==> config.mk <==
export PLATFORM = ihp-sg13g2
export DESIGN_NAME = cnt_sched
export DESIGN_NICKNAME = d
export VERILOG_FILES = /design/src/rtl/cnt_sched_pkg.sv /design/src/rtl/cnt_sched_rr_pick.sv /design/src/rtl/cnt_sched.sv
export SDC_FILE = /design/constraint.sdc
export NUM_CORES = 1
export LEC_CHECK = 0
export BUFFER_PORTS_ARGS = -buffer_cell sg13g2_buf_1
export CORE_MARGIN = 24
export CORE_UTILIZATION = 30
export DETAILED_ROUTE_END_ITERATION = 8
export HOLD_SLACK_MARGIN = 0.03
export SYNTH_ARGS = -nofsm -noshare
export SYNTH_HDL_FRONTEND = slang
export SYNTH_SLANG_ARGS = --single-unit
==> constraint.sdc <==
create_clock -name clk -period 1.28 [get_ports clk]
set_input_delay 0.256 -clock clk [delete_from_list [all_inputs] [get_ports clk]]
set_output_delay 0.256 -clock clk [all_outputs]
set_load 0.005 [all_outputs]
==> src/rtl/cnt_sched_pkg.sv <==
// Shared state encodings and default sizing for the cnt_sched counter scheduler.
// Optional abort support is enabled with CNT_SCHED_ABORT_EN.
package cnt_sched_pkg;

    typedef enum logic [1:0] {
        IDLE = 2'd0,
        RUN  = 2'd1,
        DONE = 2'd2
    } state_t;

    localparam int N_REQ_DEFAULT = 4;
    localparam int CW_DEFAULT    = 4;

endpackage

==> src/rtl/cnt_sched_rr_pick.sv <==
// Combinational round-robin selector: first set request scanning upward from
// last+1 and wrapping, so the previous owner has lowest priority.
module rr_pick #(
    parameter  int N_REQ = 4,
    localparam int IW    = $clog2(N_REQ)
) (
    input  logic [N_REQ-1:0] req,
    input  logic [IW-1:0]    last,
    output logic [N_REQ-1:0] onehot,
    output logic [IW-1:0]    idx,
    output logic             valid
);

    always_comb begin
        logic [IW-1:0] cand;
        onehot = '0;
        idx    = '0;
        valid  = 1'b0;
        cand   = '0;
        // k = N_REQ lands back on last itself, giving it the lowest priority.
        for (int k = 1; k <= N_REQ; k++) begin
            cand = IW'((int'(last) + k) % N_REQ);
            if (!valid && req[cand]) begin
                valid        = 1'b1;
                onehot[cand] = 1'b1;
                idx          = cand;
            end
        end
    end

endmodule

==> src/rtl/cnt_sched.sv <==
// Round-robin scheduler sharing one up-counter between N_REQ requesters.
// Define CNT_SCHED_ABORT_EN to add the per-requester abort input.
module cnt_sched
    import cnt_sched_pkg::*;
#(
    parameter  int N_REQ = N_REQ_DEFAULT,
    parameter  int CW    = CW_DEFAULT,
    localparam int IW    = $clog2(N_REQ)
) (
    input  logic                clk,
    input  logic                rst_n,
    input  logic [N_REQ-1:0]    req,
    input  logic [N_REQ*CW-1:0] len,
    output logic [N_REQ-1:0]    grant,
    output logic [N_REQ-1:0]    done,
    output logic                busy,
    output logic [CW-1:0]       cnt
`ifdef CNT_SCHED_ABORT_EN
    ,
    input  logic [N_REQ-1:0]    abort
`endif
);

    state_t             state_reg, state_next;
    logic [N_REQ-1:0]   grant_reg, grant_next;
    logic [N_REQ-1:0]   done_reg, done_next;
    logic [CW-1:0]      cnt_reg, cnt_next;
    logic [CW-1:0]      len_q_reg, len_q_next;
    logic [IW-1:0]      last_reg, last_next;
    logic [IW-1:0]      owner_reg, owner_next;
    logic               busy_reg, busy_next;

    logic [N_REQ-1:0]   pick_onehot;
    logic [IW-1:0]      pick_idx;
    logic               pick_valid;
    logic               abort_hit;
    logic [CW-1:0]      len_arr [N_REQ];

    generate
        for (genvar gi = 0; gi < N_REQ; gi++) begin : g_len
            assign len_arr[gi] = len[gi*CW +: CW];
        end
    endgenerate

`ifdef CNT_SCHED_ABORT_EN
    // Only the current owner's abort matters, and grant_reg is zero outside RUN.
    assign abort_hit = |(abort & grant_reg);
`else
    assign abort_hit = 1'b0;
`endif

    rr_pick #(
        .N_REQ (N_REQ)
    ) u_pick (
        .req    (req),
        .last   (last_reg),
        .onehot (pick_onehot),
        .idx    (pick_idx),
        .valid  (pick_valid)
    );

    always_comb begin
        state_next = state_reg;
        grant_next = grant_reg;
        done_next  = '0;
        cnt_next   = cnt_reg;
        len_q_next = len_q_reg;
        last_next  = last_reg;
        owner_next = owner_reg;
        case (state_reg)
            IDLE: begin
                if (pick_valid) begin
                    state_next = RUN;
                    grant_next = pick_onehot;
                    cnt_next   = '0;
                    len_q_next = len_arr[pick_idx];
                    owner_next = pick_idx;
                end
            end
            RUN: begin
                if (abort_hit) begin
                    state_next = IDLE;
                    grant_next = '0;
                    cnt_next   = '0;
                    last_next  = owner_reg;
                end else if (cnt_reg == len_q_reg) begin
                    state_next = DONE;
                    done_next  = grant_reg;
                    grant_next = '0;
                end else begin
                    cnt_next = cnt_reg + CW'(1);
                end
            end
            DONE: begin
                state_next = IDLE;
                cnt_next   = '0;
                last_next  = owner_reg;
            end
            default: begin
                state_next = IDLE;
                grant_next = '0;
                cnt_next   = '0;
            end
        endcase
        busy_next = (state_next == RUN) || (state_next == DONE);
    end

    always_ff @(posedge clk or negedge rst_n) begin
        if (!rst_n) begin
            state_reg <= IDLE;
            grant_reg <= '0;
            done_reg  <= '0;
            cnt_reg   <= '0;
            len_q_reg <= '0;
            last_reg  <= IW'(N_REQ - 1);
            owner_reg <= '0;
            busy_reg  <= 1'b0;
        end else begin
            state_reg <= state_next;
            grant_reg <= grant_next;
            done_reg  <= done_next;
            cnt_reg   <= cnt_next;
            len_q_reg <= len_q_next;
            last_reg  <= last_next;
            owner_reg <= owner_next;
            busy_reg  <= busy_next;
        end
    end

    assign grant = grant_reg;
    assign done  = done_reg;
    assign cnt   = cnt_reg;
    assign busy  = busy_reg;

endmodule

# Word level (Yosys, flattened, before mapping)
# Cells that the tools add are included.
# totals
ff_bits	23
word_cells	92
out_inout_bits	13
in_bits	22
# classes
add_sub_neg	5
eq_ne	8
n_lt_le_gt_ge	9
reduce_logical	15
bitwise_logic	5
mux	42
# op_table
operator	count
4-bit 2-to-1 mux	12
2-bit by 3-bit < comparator with 1-bit output (second input constant)	4
1-bit 2-to-1 mux	12
2-bit 2-to-1 mux	6
4-bit OR	3
4-bit case mux with 3 select lines	1
1-bit binary-select mux with 2-bit select	4
4-bit binary-select mux with 2-bit select	1
1-bit demux with 2-bit select	4
2-bit by 1-bit greater-or-equal comparator with 1-bit output (second input constant)	4
4-bit case mux with 2 select lines	1
1-bit logical AND	7
2-bit != test (second input constant)	3
2-bit by 1-bit adder with 2-bit output (second input constant)	2
2-bit adder (second input constant)	2
4-bit by 1-bit adder with 4-bit output (second input constant)	1
2-bit by 1-bit equality test with 1-bit output (second input constant)	2
2-bit equality test (second input constant)	2
4-bit equality test	1
2-bit case mux with 2 select lines	1
2-bit AND reduction	2
3-bit greater-or-equal comparator (second input constant)	1
1-bit zero test	3
2-bit NOT with 3-bit output	1
4 further kinds	4

# Logic depth before layout (Yosys ltp)
# Gate-level depths: netlist of run 1.
# depth
depth_word	17
ltp_mapped	8
ltp_nobuf	6

# Modules after synthesis
# From an unflattened synthesis of run 1, not the netlist that was laid out.
# hier_totals
hier_cells	147
hier_area_um2	2467.4
# by_module_without_submodules
module	area_per_inst_um2	cells_per_inst	instances
cnt_sched	2124.5	110	1
rr_pick	342.9	37	1

# Worst setup path after synthesis of run 1
# OpenSTA, ideal clock, no wires.
# synth_path
path_type	input port to flip-flop
from	input req[1]
to	register len_q_reg[0]
arrival_time_ps	1048
stages	7
path_slack_ps	111
cell_sequence	buf_8 or2_2 a221oi_1 buf_2 mux2_1 a22oi_1 nand2_1
# synth_via
elab_chain_cells	16
# synth_lines
item	line	text
from (decl)	cnt_sched.sv:12	input logic [N_REQ-1:0] req,
1-bit binary-select mux with 2-bit select	cnt_sched_rr_pick.sv:23	if (!valid && req[cand]) begin
1-bit 2-to-1 mux (not written as such)	cnt_sched_rr_pick.sv:23	
1-bit 2-to-1 mux	cnt_sched_rr_pick.sv:23	
1-bit zero test	cnt_sched_rr_pick.sv:23	
1-bit logical AND	cnt_sched_rr_pick.sv:23	
1-bit 2-to-1 mux	cnt_sched_rr_pick.sv:23	
1-bit zero test	cnt_sched_rr_pick.sv:23	
1-bit logical AND	cnt_sched_rr_pick.sv:23	
1-bit 2-to-1 mux	cnt_sched_rr_pick.sv:23	
1-bit zero test	cnt_sched_rr_pick.sv:23	
1-bit logical AND	cnt_sched_rr_pick.sv:23	
2-bit 2-to-1 mux	cnt_sched_rr_pick.sv:23	
2-bit NOT with 3-bit output (not written as such)	cnt_sched.sv:76	len_q_next = len_arr[pick_idx];
4-bit binary-select mux with 2-bit select	cnt_sched.sv:76	
4-bit 2-to-1 mux (not written as such) (2 in series)	cnt_sched.sv:76	
to (signal assigned)	cnt_sched.sv:123	len_q_reg <= len_q_next;
to (decl)	cnt_sched.sv:28	logic [CW-1:0] len_q_reg, len_q_next;
# Several ways; a longest one is shown, not always the timed one. The select of a mux whose other input is x is not followed.
# A chain may end at the register's enable or synchronous reset.

# Worst setup path in the final report of run 1
# layout_path
from	register cnt_reg[0] (netlist: cnt[0])
to	register cnt_reg[3] (netlist: cnt[3])
# layout_via
elab_chain_cells	3
# layout_lines
item	line	text
from (decl)	cnt_sched.sv:27	logic [CW-1:0] cnt_reg, cnt_next;
from (signal assigned)	cnt_sched.sv:122	cnt_reg <= cnt_next;
4-bit by 1-bit adder with 4-bit output / 4-bit equality test (equally long branches)	cnt_sched.sv:91, cnt_sched.sv:86	
4-bit 2-to-1 mux / 2-bit != test (equally long branches)	-	
4-bit case mux with 2 select lines / 2-bit AND reduction (equally long branches)	-	
# Several ways; a longest one is shown, not always the timed one. The select of a mux whose other input is x is not followed.

==> results of run 1 <==
==> power groups by stage <==
stage / clock network (W) / registers (W) / logic [W]
after floorplan: 0 / 0.00147 / 0.000634
after global placement: 0 / 0.00151 / 0.000852
after detailed placement: 0 / 0.00151 / 0.000870
after CTS: 0.000312 / 0.00149 / 0.000875
after global routing: 0.000338 / 0.00152 / 0.000985
final: 0.000301 / 0.00149 / 0.000859
==> final cells by class <==
type                       count  area (um2)
timing repair buffer          53         408
sequential                    23        1130
fill                         478        4550
multi-input combinational     99        1020
clock buffer                   5        72.6
clock inverter                 1        5.44
inverter                       7        38.1
==> synthesized netlist by cell type, types with 2 or more instances <==
| library cell | instances |
|---|---|
| a22oi_1 | 5 |
| nand4_1 | 2 |
| xor2_1 | 6 |
| nor2_1 | 12 |
| nand2b_1 | 6 |
| a221oi_1 | 2 |
| nand3_1 | 4 |
| nor2b_1 | 3 |
| xnor2_1 | 2 |
| a21oi_1 | 5 |
| inv_1 | 7 |
| buf_2 | 3 |
| nand2_1 | 17 |
| buf_8 | 2 |
| o21ai_1 | 14 |
| nor4_2 | 2 |
| mux2_1 | 8 |
| dfrbpq_1 | 23 |
| and2_1 | 6 |
==> critical path, stage by stage, from the launching register on <==
cell	delay, ns
dfrbpq_1	0.24
xor2_1	0.15
nor4_2	0.07
a221oi_1	0.24
nand3_1	0.15
xor2_1	0.12
nor2_1	0.05
==> per-layer routing <==
metal	global-route usage	routed length [um]
Metal2	0.0833	2280
Metal3	0.0561	2020
Metal5	0	0
Metal4	0	2
==> cells by family after synthesis <==
group	after synthesis
AOI/OAI and AO/OA	27
DFF	23
buffers and inverters	14
and+or+nand+nor	56
xor gates and xnor gates	8
muxes	8
==> worst max path at each step <==
| stage | start | endpoint | slack, ns | cells after the start |
|---|---|---|---|---|
| 4_1_cts | cnt[0] | cnt[3] | 0.13 | 6 |
| 2_1_floorplan | req[1] | len_q_reg[0] | 0.11 | 7 |
| 6_report | cnt[0] | cnt[3] | 0.15 | 6 |
| 3_5_place_dp | req[1] | len_q_reg[2] | -0.005 | 8 |
| 3_3_place_gp | req[1] | len_q_reg[1] | 0.02 | 8 |
| 5_1_grt | cnt[0] | cnt[3] | 0.06 | 6 |
==> metrics by stage <==
stage	setup TNS (ns)	power [W]	instances
floorplan	0	0.00210	136
global placement	0	0.00236	182
detailed placement	-0.00545	0.00238	182
CTS	0	0.00268	188
global route	0	0.00284	188
finish	0	0.00265	188
==> results.md, run 1 <==
* Nets at approximately 210
* FMAX at a little under 0.9 GHz
* Area growth syn-to-layout at 17.1%
* Post-synth top area share at 0.493
* Status: finished clean
* Startpoint type of the worst setup path: flip-flop
* Post-DR wirelength/cell at about 23 um
* Inserted Diodes at 0
* Die Width at between 100 and 150 um
* Max-Cap Viols at 0
* Largest cells by area after synthesis: dfrbpq_1 49%, mux2_1 6.4%, o21ai_1 5.6%
* Kind of end point of the critical path: flip-flop
* Starting DRC count in detailed routing at 61
* GR Overflow Total at 0
* Fraction of the mapped netlist area in compound gates at 0.117
* Hold Path Sink: done[0]
* RSZ-0062 raised after global routing: no
* Tcrit/Tclk final at 0.886
* Tapcell Cnt at 0
* Sequential power share at 0.563
* Worst-Margin Slew at 0.240 ns
* Maximum vdd drop at 4.38 mV
* Cells after Synth at 136
* Power share of the clock group at 0.113
* Min-delay src: grant[0]
* Final Util at 0.370
* Post-CTS setup buffers at 0
* Clock Pin Slew Worst Setup and Hold Paths at around 0.05 ns
* P_leak at around 300 nW
* Port Buf Inserts at 34
* Post-DP HPWL at 3510 um
* Hold Fails Final Rpt at 0
* FF+latch count, synth at 23
* CP Class: flip-flop to flip-flop
* Area leader, netlist: dfrbpq_1
* Post-synthesis simple-gate area fraction at 0.216
* Placed instance area at 2600 um2
* Post-Route WL at 4300 um
* Final setup margin at 0.147 ns
* All-Layer GR Usage at 0.0341
* Worst Hold Class: flip-flop to flip-flop
* Number of global-route vias before repair at 1,154
* Clock Skew at 0.00695 ns
* DIE HEIGHT at 135 um
* Detail-routed via count per cell at 5.43
* R2r setup slk at roughly 0.15 ns
* Largest net degree at the start of global routing at 9
* Ratio of cells with drive above 1 in the final layout at 0.0585
* Critical Path RT at roughly 1.4 ns
* Multiplexer share of the synthesized area at 0.0635
* Die ar. at between 15,000 and 20,000 um2
* Fin area at around 2700 um2
* Max clock buf depth at 2
* Sw Ratio at 0.273
* Power share of the combinational group at 0.324
* Clk sinks at 23
* Residual DRC at 0
* Largest family of logic cells by synthesized area: simple AND/OR/NAND/NOR gates
* PD cells at 991 nW/um2
* Most frequent cells in the layout: 51 x buf_1, 23 x dfrbpq_1, 17 x nand2_1
* Placer Congestion at around 0.53
* Max-fanout violation count at 0
* Crit Path Max Fanout at 4
* R2R Path End: cnt[3]
* Register area share after synthesis at 0.493
* # hold bufs at CTS at 0
* Reg2reg start: cnt[0]
* Slew Viols, Final at 0
* Most common cell after layout, fill and taps aside: buf_1
* WP data arrival at 1.20 ns
* Starting Density at 0.316
* FF-to-FF path depth at 6
* Core ar. at just over 7000 um2
* Fin Hold WS at between 0.2 and 0.3 ns
* Row count at 22
* CTS tree: built
* Post-synthesis cell area at 2280 um2
* Internal power at 0.00193 W
* Hold path depth at 1
* First-pass DRT Iterations at 3
* IO Count at 35
* TritonCTS Buffers at 5
* Main synth FF type: dfrbpq_1
* Slew HR at 0.904
* Post-layout min period at roughly 1.1 ns
* Syn nets at 158
* Warnings from Yosys at 1
* Mean Syn Cell Area at between 15 and 20 um2
* Cts repair resizes at 0
* Distinct cells, synth at 26
* Sw power at 0.000725 W
* Initial antenna violation count at 0
* Vias after detailed routing at about 1,000
* Antenna viol nets, final at 0
* Worst-Skew Late Latency at between 0.15 and 0.2 ns
* Root Driver: buf_4
* First-pass GRT wire length at around 7000 um
* Place WS at -0.00545 ns
* Post-synthesis xor/xnor area fraction at 0.0508
* H-tree depth at 2
* Setup violators final at 0
Power figures use the tool's default switching activity.
==> run 2, diff against run 1 <==
Settings changed: CORE_UTILIZATION 30 to 33, GPL_TIMING_DRIVEN set to 0.
Clock period 1.28 ns to 1.2 ns, I/O delays scaled along.
==> results.md, run 2 (synthesis results as in run 1) <==
* Status: finished clean (unchanged)
* Sw power at 0.000805 W (was 0.000725 W)
* Clock Pin Slew Worst Setup and Hold Paths at 0.04 ns (was 0.05 ns)
* Most common cell after layout, fill and taps aside: buf_1 (unchanged)
* Kind of end point of the critical path: flip-flop (unchanged)
* Post-Route WL at 4380 um (was 4300 um)
* Row count at 21 (was 22)
* PD cells at 1050 nW/um2 (was 991 nW/um2)
* First-pass GRT wire length at 6980 um (was 6950 um)
* Placed cell count at 179 (was 182)
* Power share of the clock group at 0.108 (was 0.113)
* P_leak at 248 nW (was 293 nW)
* Crit Path Max Fanout at 8 (was 4)
* Worst-Margin Slew at 0.230 ns (was 0.240 ns)
* Clock Skew at 0.00302 ns (was 0.00695 ns)
* Power share of the combinational group at 0.351 (was 0.324)
* Sequential power share at 0.540 (was 0.563)
* Root Driver: buf_4 (unchanged)
* Metal4 WL post-DR at 46 um (was 2 um)
* Antenna viol nets, final at 0 (unchanged)
* Tcrit/Tclk final at 0.941 (was 0.886)
* CTS tree: built (unchanged)
* WP data arrival at 1.20 ns (about the same)
* DIE HEIGHT at 131 um (was 135 um)
* Worst path cell trace: buf_4 > buf_2 > nor2b_1 > a221oi_1 > nand3_1 > xor2_1 > nor2_1 (was xor2_1 > nor4_2 > a221oi_1 > nand3_1 > xor2_1 > nor2_1)
* Slew HR at 0.908 (was 0.904)
* Largest net degree at the start of global routing at 9 (unchanged)
* Sw Ratio at 0.273 (about the same)
* Detail-routed via count per cell at 5.59 (was 5.43)
* Slew Viols, Final at 0 (unchanged)
* Final Non-Filler Cells at 196 (was 188)
* Most frequent cells in the layout: 49 x buf_1, 20 x dfrbpq_1, 16 x nand2_1 (was 51 x buf_1, 23 x dfrbpq_1, 17 x nand2_1)
* Post-DP HPWL at 3430 um (was 3510 um)
* Crit path buffers/inverters at 2 (was 0)
* Clk sinks at 23 (unchanged)
* Final Util at 0.427 (was 0.370)
* # hold bufs at CTS at 0 (unchanged)
* Inserted Diodes at 0 (unchanged)
* Wire length on Metal3 at 2110 um (was 2020 um)
* Starting DRC count in detailed routing at 108 (was 61)
* Starting Density at 0.347 (was 0.316)
* Maximum vdd drop at 11.4 mV (was 4.38 mV)
* Initial antenna violation count at 0 (unchanged)
* Placer Congestion at 0.546 (was 0.533)
* Wire length on Metal2 at 2220 um (was 2280 um)
* Placed instance area at 2600 um2 (unchanged)
* Tapcell Cnt at 0 (unchanged)
* First-pass DRT Iterations at 4 (was 3)
* Max-Cap Viols at 0 (unchanged)
* GR Overflow Total at 0 (unchanged)
* Setup TNS at 0 ns (unchanged)
* Setup violators final at 0 (unchanged)
* Worst path slowest cell: a221oi_1 (was dfrbpq_1)
* Die ar. at 17,200 um2 (was 18,300 um2)
* TritonCTS Buffers at 5 (unchanged)
* CP Class: flip-flop to flip-flop (unchanged)
* Internal power at 0.00214 W (was 0.00193 W)
* Critical Path RT at 1.27 ns (was 1.35 ns)
* Area growth syn-to-layout at 23.1% (was 17.1%)
* Fin area at 2810 um2 (was 2670 um2)
* Hold Fails Final Rpt at 0 (unchanged)
* Vias after detailed routing at 1,096 (was 1,021)
* Port Buf Inserts at 32 (was 34)
* Worst-Skew Late Latency at 0.19 ns (about the same)
* Post-DR wirelength/cell at 22.3 um (was 22.9 um)
* All-Layer GR Usage at 0.0355 (was 0.0341)
* Crit-path max cell delay at 0.23 ns (was 0.24 ns)
* Fin Hold WS at 0.221 ns (was 0.285 ns)
* Ratio of cells with drive above 1 in the final layout at 0.138 (was 0.0585)
* Post-layout min period at 1.13 ns (about the same)
* Max clock buf depth at 2 (unchanged)
* Die Width at 131 um (was 135 um)
* Largest delay share family, worst path: simple AND/OR/NAND/NOR gates (was XOR/XNOR gates)
* Worst Hold Class: input pin to flip-flop (was flip-flop to flip-flop)
* H-tree depth at 2 (unchanged)
* Core ar. at 6590 um2 (was 7220 um2)
* Number of global-route vias before repair at 1,132 (was 1,154)
* Nets at 219 (was 211)
* Max-fanout violation count at 0 (unchanged)
* IO Count at 35 (unchanged)
* Residual DRC at 0 (unchanged)
* FMAX at 0.885 GHz (was 0.882 GHz)
* Startpoint type of the worst setup path: flip-flop (unchanged)
==> run 2: cell count changes in the layout (fill, tap and decap cells not counted), moves of 2 or more <==
| cell | before | now |
|---|---|---|
| buf_2 | 0 | 7 |
| buf_8 | 1 | 4 |
| buf_1 | 51 | 49 |
| dfrbpq_1 | 23 | 20 |
| dfrbpq_2 | 0 | 3 |
==> run 2: repair_timing <==
item                                    in CTS  in global routing
gates resized for setup                      9                  8
endpoints found under the setup margin       5                  9
pin swaps                                    4                  7
setup buffers                                1                 11
gates cloned                                 0                  0
hold endpoints to repair                     0                  0
==> run 2: stage by stage <==
step	setup WS (ns)	power (W)
finish	0.0705	0.00294
global route	-0.0177	0.00314
CTS	0.00238	0.00289
detailed placement	-0.329	0.00251
global placement	-0.103	0.00247
floorplan	0.0473	0.00224
==> run 2: worst paths after layout <==
check | start | to | slack (ns) | cells after the start
setup / recovery | state_reg[0] | cnt[3] | 0.07 | 7
hold / removal | req[1] | grant[1] | 0.22 | 3
setup reg to reg | state_reg[0] | cnt[3] | 0.07 | 7
hold reg to reg | owner_reg[0] | last_reg[0] | 0.28 | 1
max in group asynchronous | rst_n | len_q_reg[1] | 0.55 | 3
min in group asynchronous | rst_n | len_q_reg[3] | 0.35 | 2
==> run 2: cell type report <==
| type | count | area (um2) |
|---|---|---|
| Fill cell | 418 | 3780 |
| Sequential cell | 23 | 1130 |
| Multi-Input combinational cell | 99 | 1040 |
| Timing Repair Buffer | 55 | 441 |
| Buffer | 6 | 87.1 |
| Clock buffer | 5 | 72.6 |
| Inverter | 7 | 38.1 |
| Clock inverter | 1 | 5.44 |
==> run 2: worst min-delay path, delay by kind of cell <==
family                 cells  cell delay (ns)
AOI/OAI and AO/OA          1             0.04
buffers and inverters      1             0.06
and+or+nand+nor            1             0.04
==> run 2: power groups by stage <==
stage	Sequential, W	Combinational [W]	Clock, W
finish	0.00159	0.00103	0.000319
global route	0.00162	0.00117	0.000361
CTS	0.00158	0.000984	0.000328
detailed placement	0.00159	0.000923	0
global placement	0.00159	0.000877	0
floorplan	0.00156	0.000676	0
==> run 2: metal layers <==
| metal | vias to the layer above | part of all wire | global-route usage |
|---|---|---|---|
| Metal3 | 5 | 0.48 | 0.0610 |
| Metal1 | 594 | - | - |
| Metal2 | 497 | 0.51 | 0.0832 |
| Metal5 | - | 0 | 0 |
| Metal4 | 0 | 0.011 | 0 |
==> run 3, diff against run 2 <==
Settings changed: SYNTH_HIERARCHICAL set to 1.
==> results.md, run 3 <==
* Status: finished clean (unchanged)
* Distinct cells, synth at 28 (was 26)
* Final setup margin at 0.0295 ns (was 0.0705 ns)
* TritonCTS Buffers at 5 (unchanged)
* First-pass DRT Iterations at 4 (unchanged)
* Ratio of cells with drive above 1 in the final layout at 0.134 (was 0.138)
* Final Non-Filler Cells at 201 (was 196)
* Kind of end point of the critical path: flip-flop (unchanged)
* Post-synth top area share at 0.457 (was 0.493)
* Post-synthesis cell area at 2470 um2 (was 2280 um2)
* Worst-Margin Slew at 0.241 ns (was 0.230 ns)
* Placer Congestion at 0.530 (was 0.546)
* Largest delay share family, worst path: multiplexers (was simple AND/OR/NAND/NOR gates)
* Register area share after synthesis at 0.457 (was 0.493)
* Most frequent cells in the layout: 45 x buf_1, 21 x dfrbpq_1, 17 x o21ai_1 (was 49 x buf_1, 20 x dfrbpq_1, 16 x nand2_1)
* FMAX at 0.854 GHz (was 0.885 GHz)
* Max-fanout violation count at 0 (unchanged)
* Clk sinks at 23 (unchanged)
* Largest net degree at the start of global routing at 9 (unchanged)
* Sequential power share at 0.509 (was 0.540)
* Most common cell after layout, fill and taps aside: buf_1 (unchanged)
* Worst path cell trace: inv_4 > buf_8 > mux2_2 > a22oi_1 > o21ai_1 > buf_4 > mux4_1 > mux2_1 (was buf_4 > buf_2 > nor2b_1 > a221oi_1 > nand3_1 > xor2_1 > nor2_1)
* Starting DRC count in detailed routing at 30 (was 108)
* Detail-routed via count per cell at 5.86 (was 5.59)
* Post-Route WL at 4870 um (was 4380 um)
* Tcrit/Tclk final at 0.975 (was 0.941)
* Clock Pin Slew Worst Setup and Hold Paths at 0.04 ns (about the same)
* Hold path depth at 1 (was 3)
* Sw Ratio at 0.273 (about the same)
* WP data arrival at 1.24 ns (was 1.20 ns)
* H-tree depth at 2 (unchanged)
* Place WS at -0.268 ns (was -0.329 ns)
* Worst Hold Class: flip-flop to flip-flop (was input pin to flip-flop)
* RSZ-0062 raised after global routing: yes
* Core ar. at 7190 um2 (was 6590 um2)
* Cells after Synth at 147 (was 136)
* Post-DP HPWL at 3790 um (was 3430 um)
* All-Layer GR Usage at 0.0375 (was 0.0355)
* Tapcell Cnt at 0 (unchanged)
* Starting Density at 0.343 (was 0.347)
* Placed cell count at 190 (was 179)
* Die Width at 134 um (was 131 um)
* Hold Fails Final Rpt at 0 (unchanged)
* Stages on the worst setup path at 8 (was 7)
* Max clock buf depth at 2 (unchanged)
* Power share of the clock group at 0.102 (was 0.108)
* Maximum vdd drop at 5.49 mV (was 11.4 mV)
* Residual DRC at 0 (unchanged)
* Vias after detailed routing at 1,177 (was 1,096)
* CTS tree: built (unchanged)
* Most frequent cell after synthesis: dfrbpq_1 (unchanged)
* Die ar. at 18,100 um2 (was 17,200 um2)
* Warnings from Yosys at 4 (was 1)
* Row count at 22 (was 21)
* Slew HR at 0.904 (was 0.908)
* Nets at 224 (was 219)
* FF-to-FF path depth at 8 (was 7)
* Main synth FF type: dfrbpq_1 (unchanged)
* Number of global-route vias before repair at 1,207 (was 1,132)
* Largest cells by area after synthesis: dfrbpq_1 46%, o21ai_1 6.3%, mux4_1 6.2% (was dfrbpq_1 49%, mux2_1 6.4%, o21ai_1 5.6%)
* Crit-path max cell delay at 0.23 ns (about the same)
* Inserted Diodes at 0 (unchanged)
* FF+latch count, synth at 23 (unchanged)
* Area leader, netlist: dfrbpq_1 (unchanged)
* IO Count at 35 (unchanged)
* Startpoint type of the worst setup path: flip-flop (unchanged)
* Antenna viol nets, final at 0 (unchanged)
* Area growth syn-to-layout at 20.3% (was 23.1%)
* Slew Viols, Final at 0 (unchanged)
* Port Buf Inserts at 34 (was 32)
* Post-DR wirelength/cell at 24.2 um (was 22.3 um)
* Worst-Skew Late Latency at 0.19 ns (about the same)
* Setup violators final at 0 (unchanged)
* GR Overflow Total at 0 (unchanged)
* Crit path buffers/inverters at 3 (was 2)
* Syn nets at 169 (was 158)
* Root Driver: buf_4 (unchanged)
* Max-Cap Viols at 0 (unchanged)
* Crit Path Max Fanout at 5 (was 8)
* Clock Skew at 0.00681 ns (was 0.00302 ns)
* Top cells by count, synth: 23 x dfrbpq_1, 17 x o21ai_1, 13 x nand2_1 (was 23 x dfrbpq_1, 17 x nand2_1, 14 x o21ai_1)
* Setup TNS at 0 ns (unchanged)
* Sw power at 0.000846 W (was 0.000805 W)
* Worst path slowest cell: mux4_1 (was a221oi_1)
* Critical Path RT at 1.27 ns (about the same)
* PD cells at 1040 nW/um2 (was 1050 nW/um2)
* First-pass GRT wire length at 7490 um (was 6980 um)
* Initial antenna violation count at 0 (unchanged)
* Mean Syn Cell Area at 16.8 um2 (about the same)
* P_leak at 277 nW (was 248 nW)
* Power share of the combinational group at 0.389 (was 0.351)
* CP Class: flip-flop to flip-flop (unchanged)
* Post-layout min period at 1.17 ns (was 1.13 ns)
* Internal power at 0.00225 W (was 0.00214 W)
* DIE HEIGHT at 134 um (was 131 um)
## run 3: changes by cell type after synthesis, moves of 3 or more
| cell | change |
|---|---|
| and2_1 | +5 |
| mux4_1 | +4 |
| nand2_1 | -4 |
| nand2b_1 | -4 |
| nand3b_1 | +4 |
| nor2_1 | -3 |
| nor2b_1 | +4 |
| nor3_1 | +3 |
| o21ai_1 | +3 |
| xor2_1 | -6 |
## run 3: logic make-up after synthesis
logic type                synth area share
and+or+nand+nor                      0.224
xor gates and xnor gates            0.0235
AOI/OAI and AO/OA                    0.129
muxes                                0.114
buffers and inverters               0.0537
DFF                                  0.457
## run 3: path summary, 6_finish.rpt
kind,from,slack (ns),to
min in group asynchronous,rst_n,0.37,grant[0]
worst min-delay path,owner_reg[1],0.29,last_reg[1]
worst max register to register,last_reg[1],0.03,len_q_reg[3]
max in group asynchronous,rst_n,0.51,last_reg[1]
worst max-delay path,last_reg[1],0.03,len_q_reg[3]
worst min register to register,owner_reg[1],0.29,last_reg[1]
## run 3: stage by stage
stage          instance area, um2  power [W]  utilization  hold WS [ns]
6_report                     2970    0.00310        0.413         0.290
5_1_grt                      2970    0.00330        0.413         0.302
4_1_cts                      2960    0.00311        0.413         0.291
3_5_place_dp                 2780    0.00268        0.387         0.277
3_3_place_gp                 2710    0.00264        0.378         0.274
2_1_floorplan                2470    0.00238            -         0.257
## run 3: power groups by stage
stage	clock network (W)	registers, W	logic, W
finish	0.000316	0.00158	0.00121
CTS	0.000330	0.00157	0.00121
global route	0.000354	0.00161	0.00134
detailed placement	0	0.00158	0.00110
floorplan	0	0.00155	0.000836
global placement	0	0.00158	0.00105
## run 3: layout make-up
cell class                      count  area [um2]
Sequential cell                    23        1130
Timing Repair Buffer               48         386
Multi-Input combinational cell    108        1230
Clock buffer                        5        72.6
Fill cell                         455        4220
Clock inverter                      1        5.44
Inverter                            9        54.4
Buffer                              7        90.7
## run 3: timing repair
item / CTS / global route
resized for setup: 11 / 10
hold buffers: 0 / 0
setup endpoints to repair: 6 / 13
pin swaps: 2 / 4
hold endpoints to repair: 0 / 0
setup buffers: 6 / 0
## run 3: per-layer routing
metal   GRT usage  vias to the layer above  wire length [um]
Metal1          -                      649                 -
Metal2     0.0954                      511              2680
Metal3     0.0586                       17              2110
Metal4          0                        0                85
Metal5          0                        -                 0
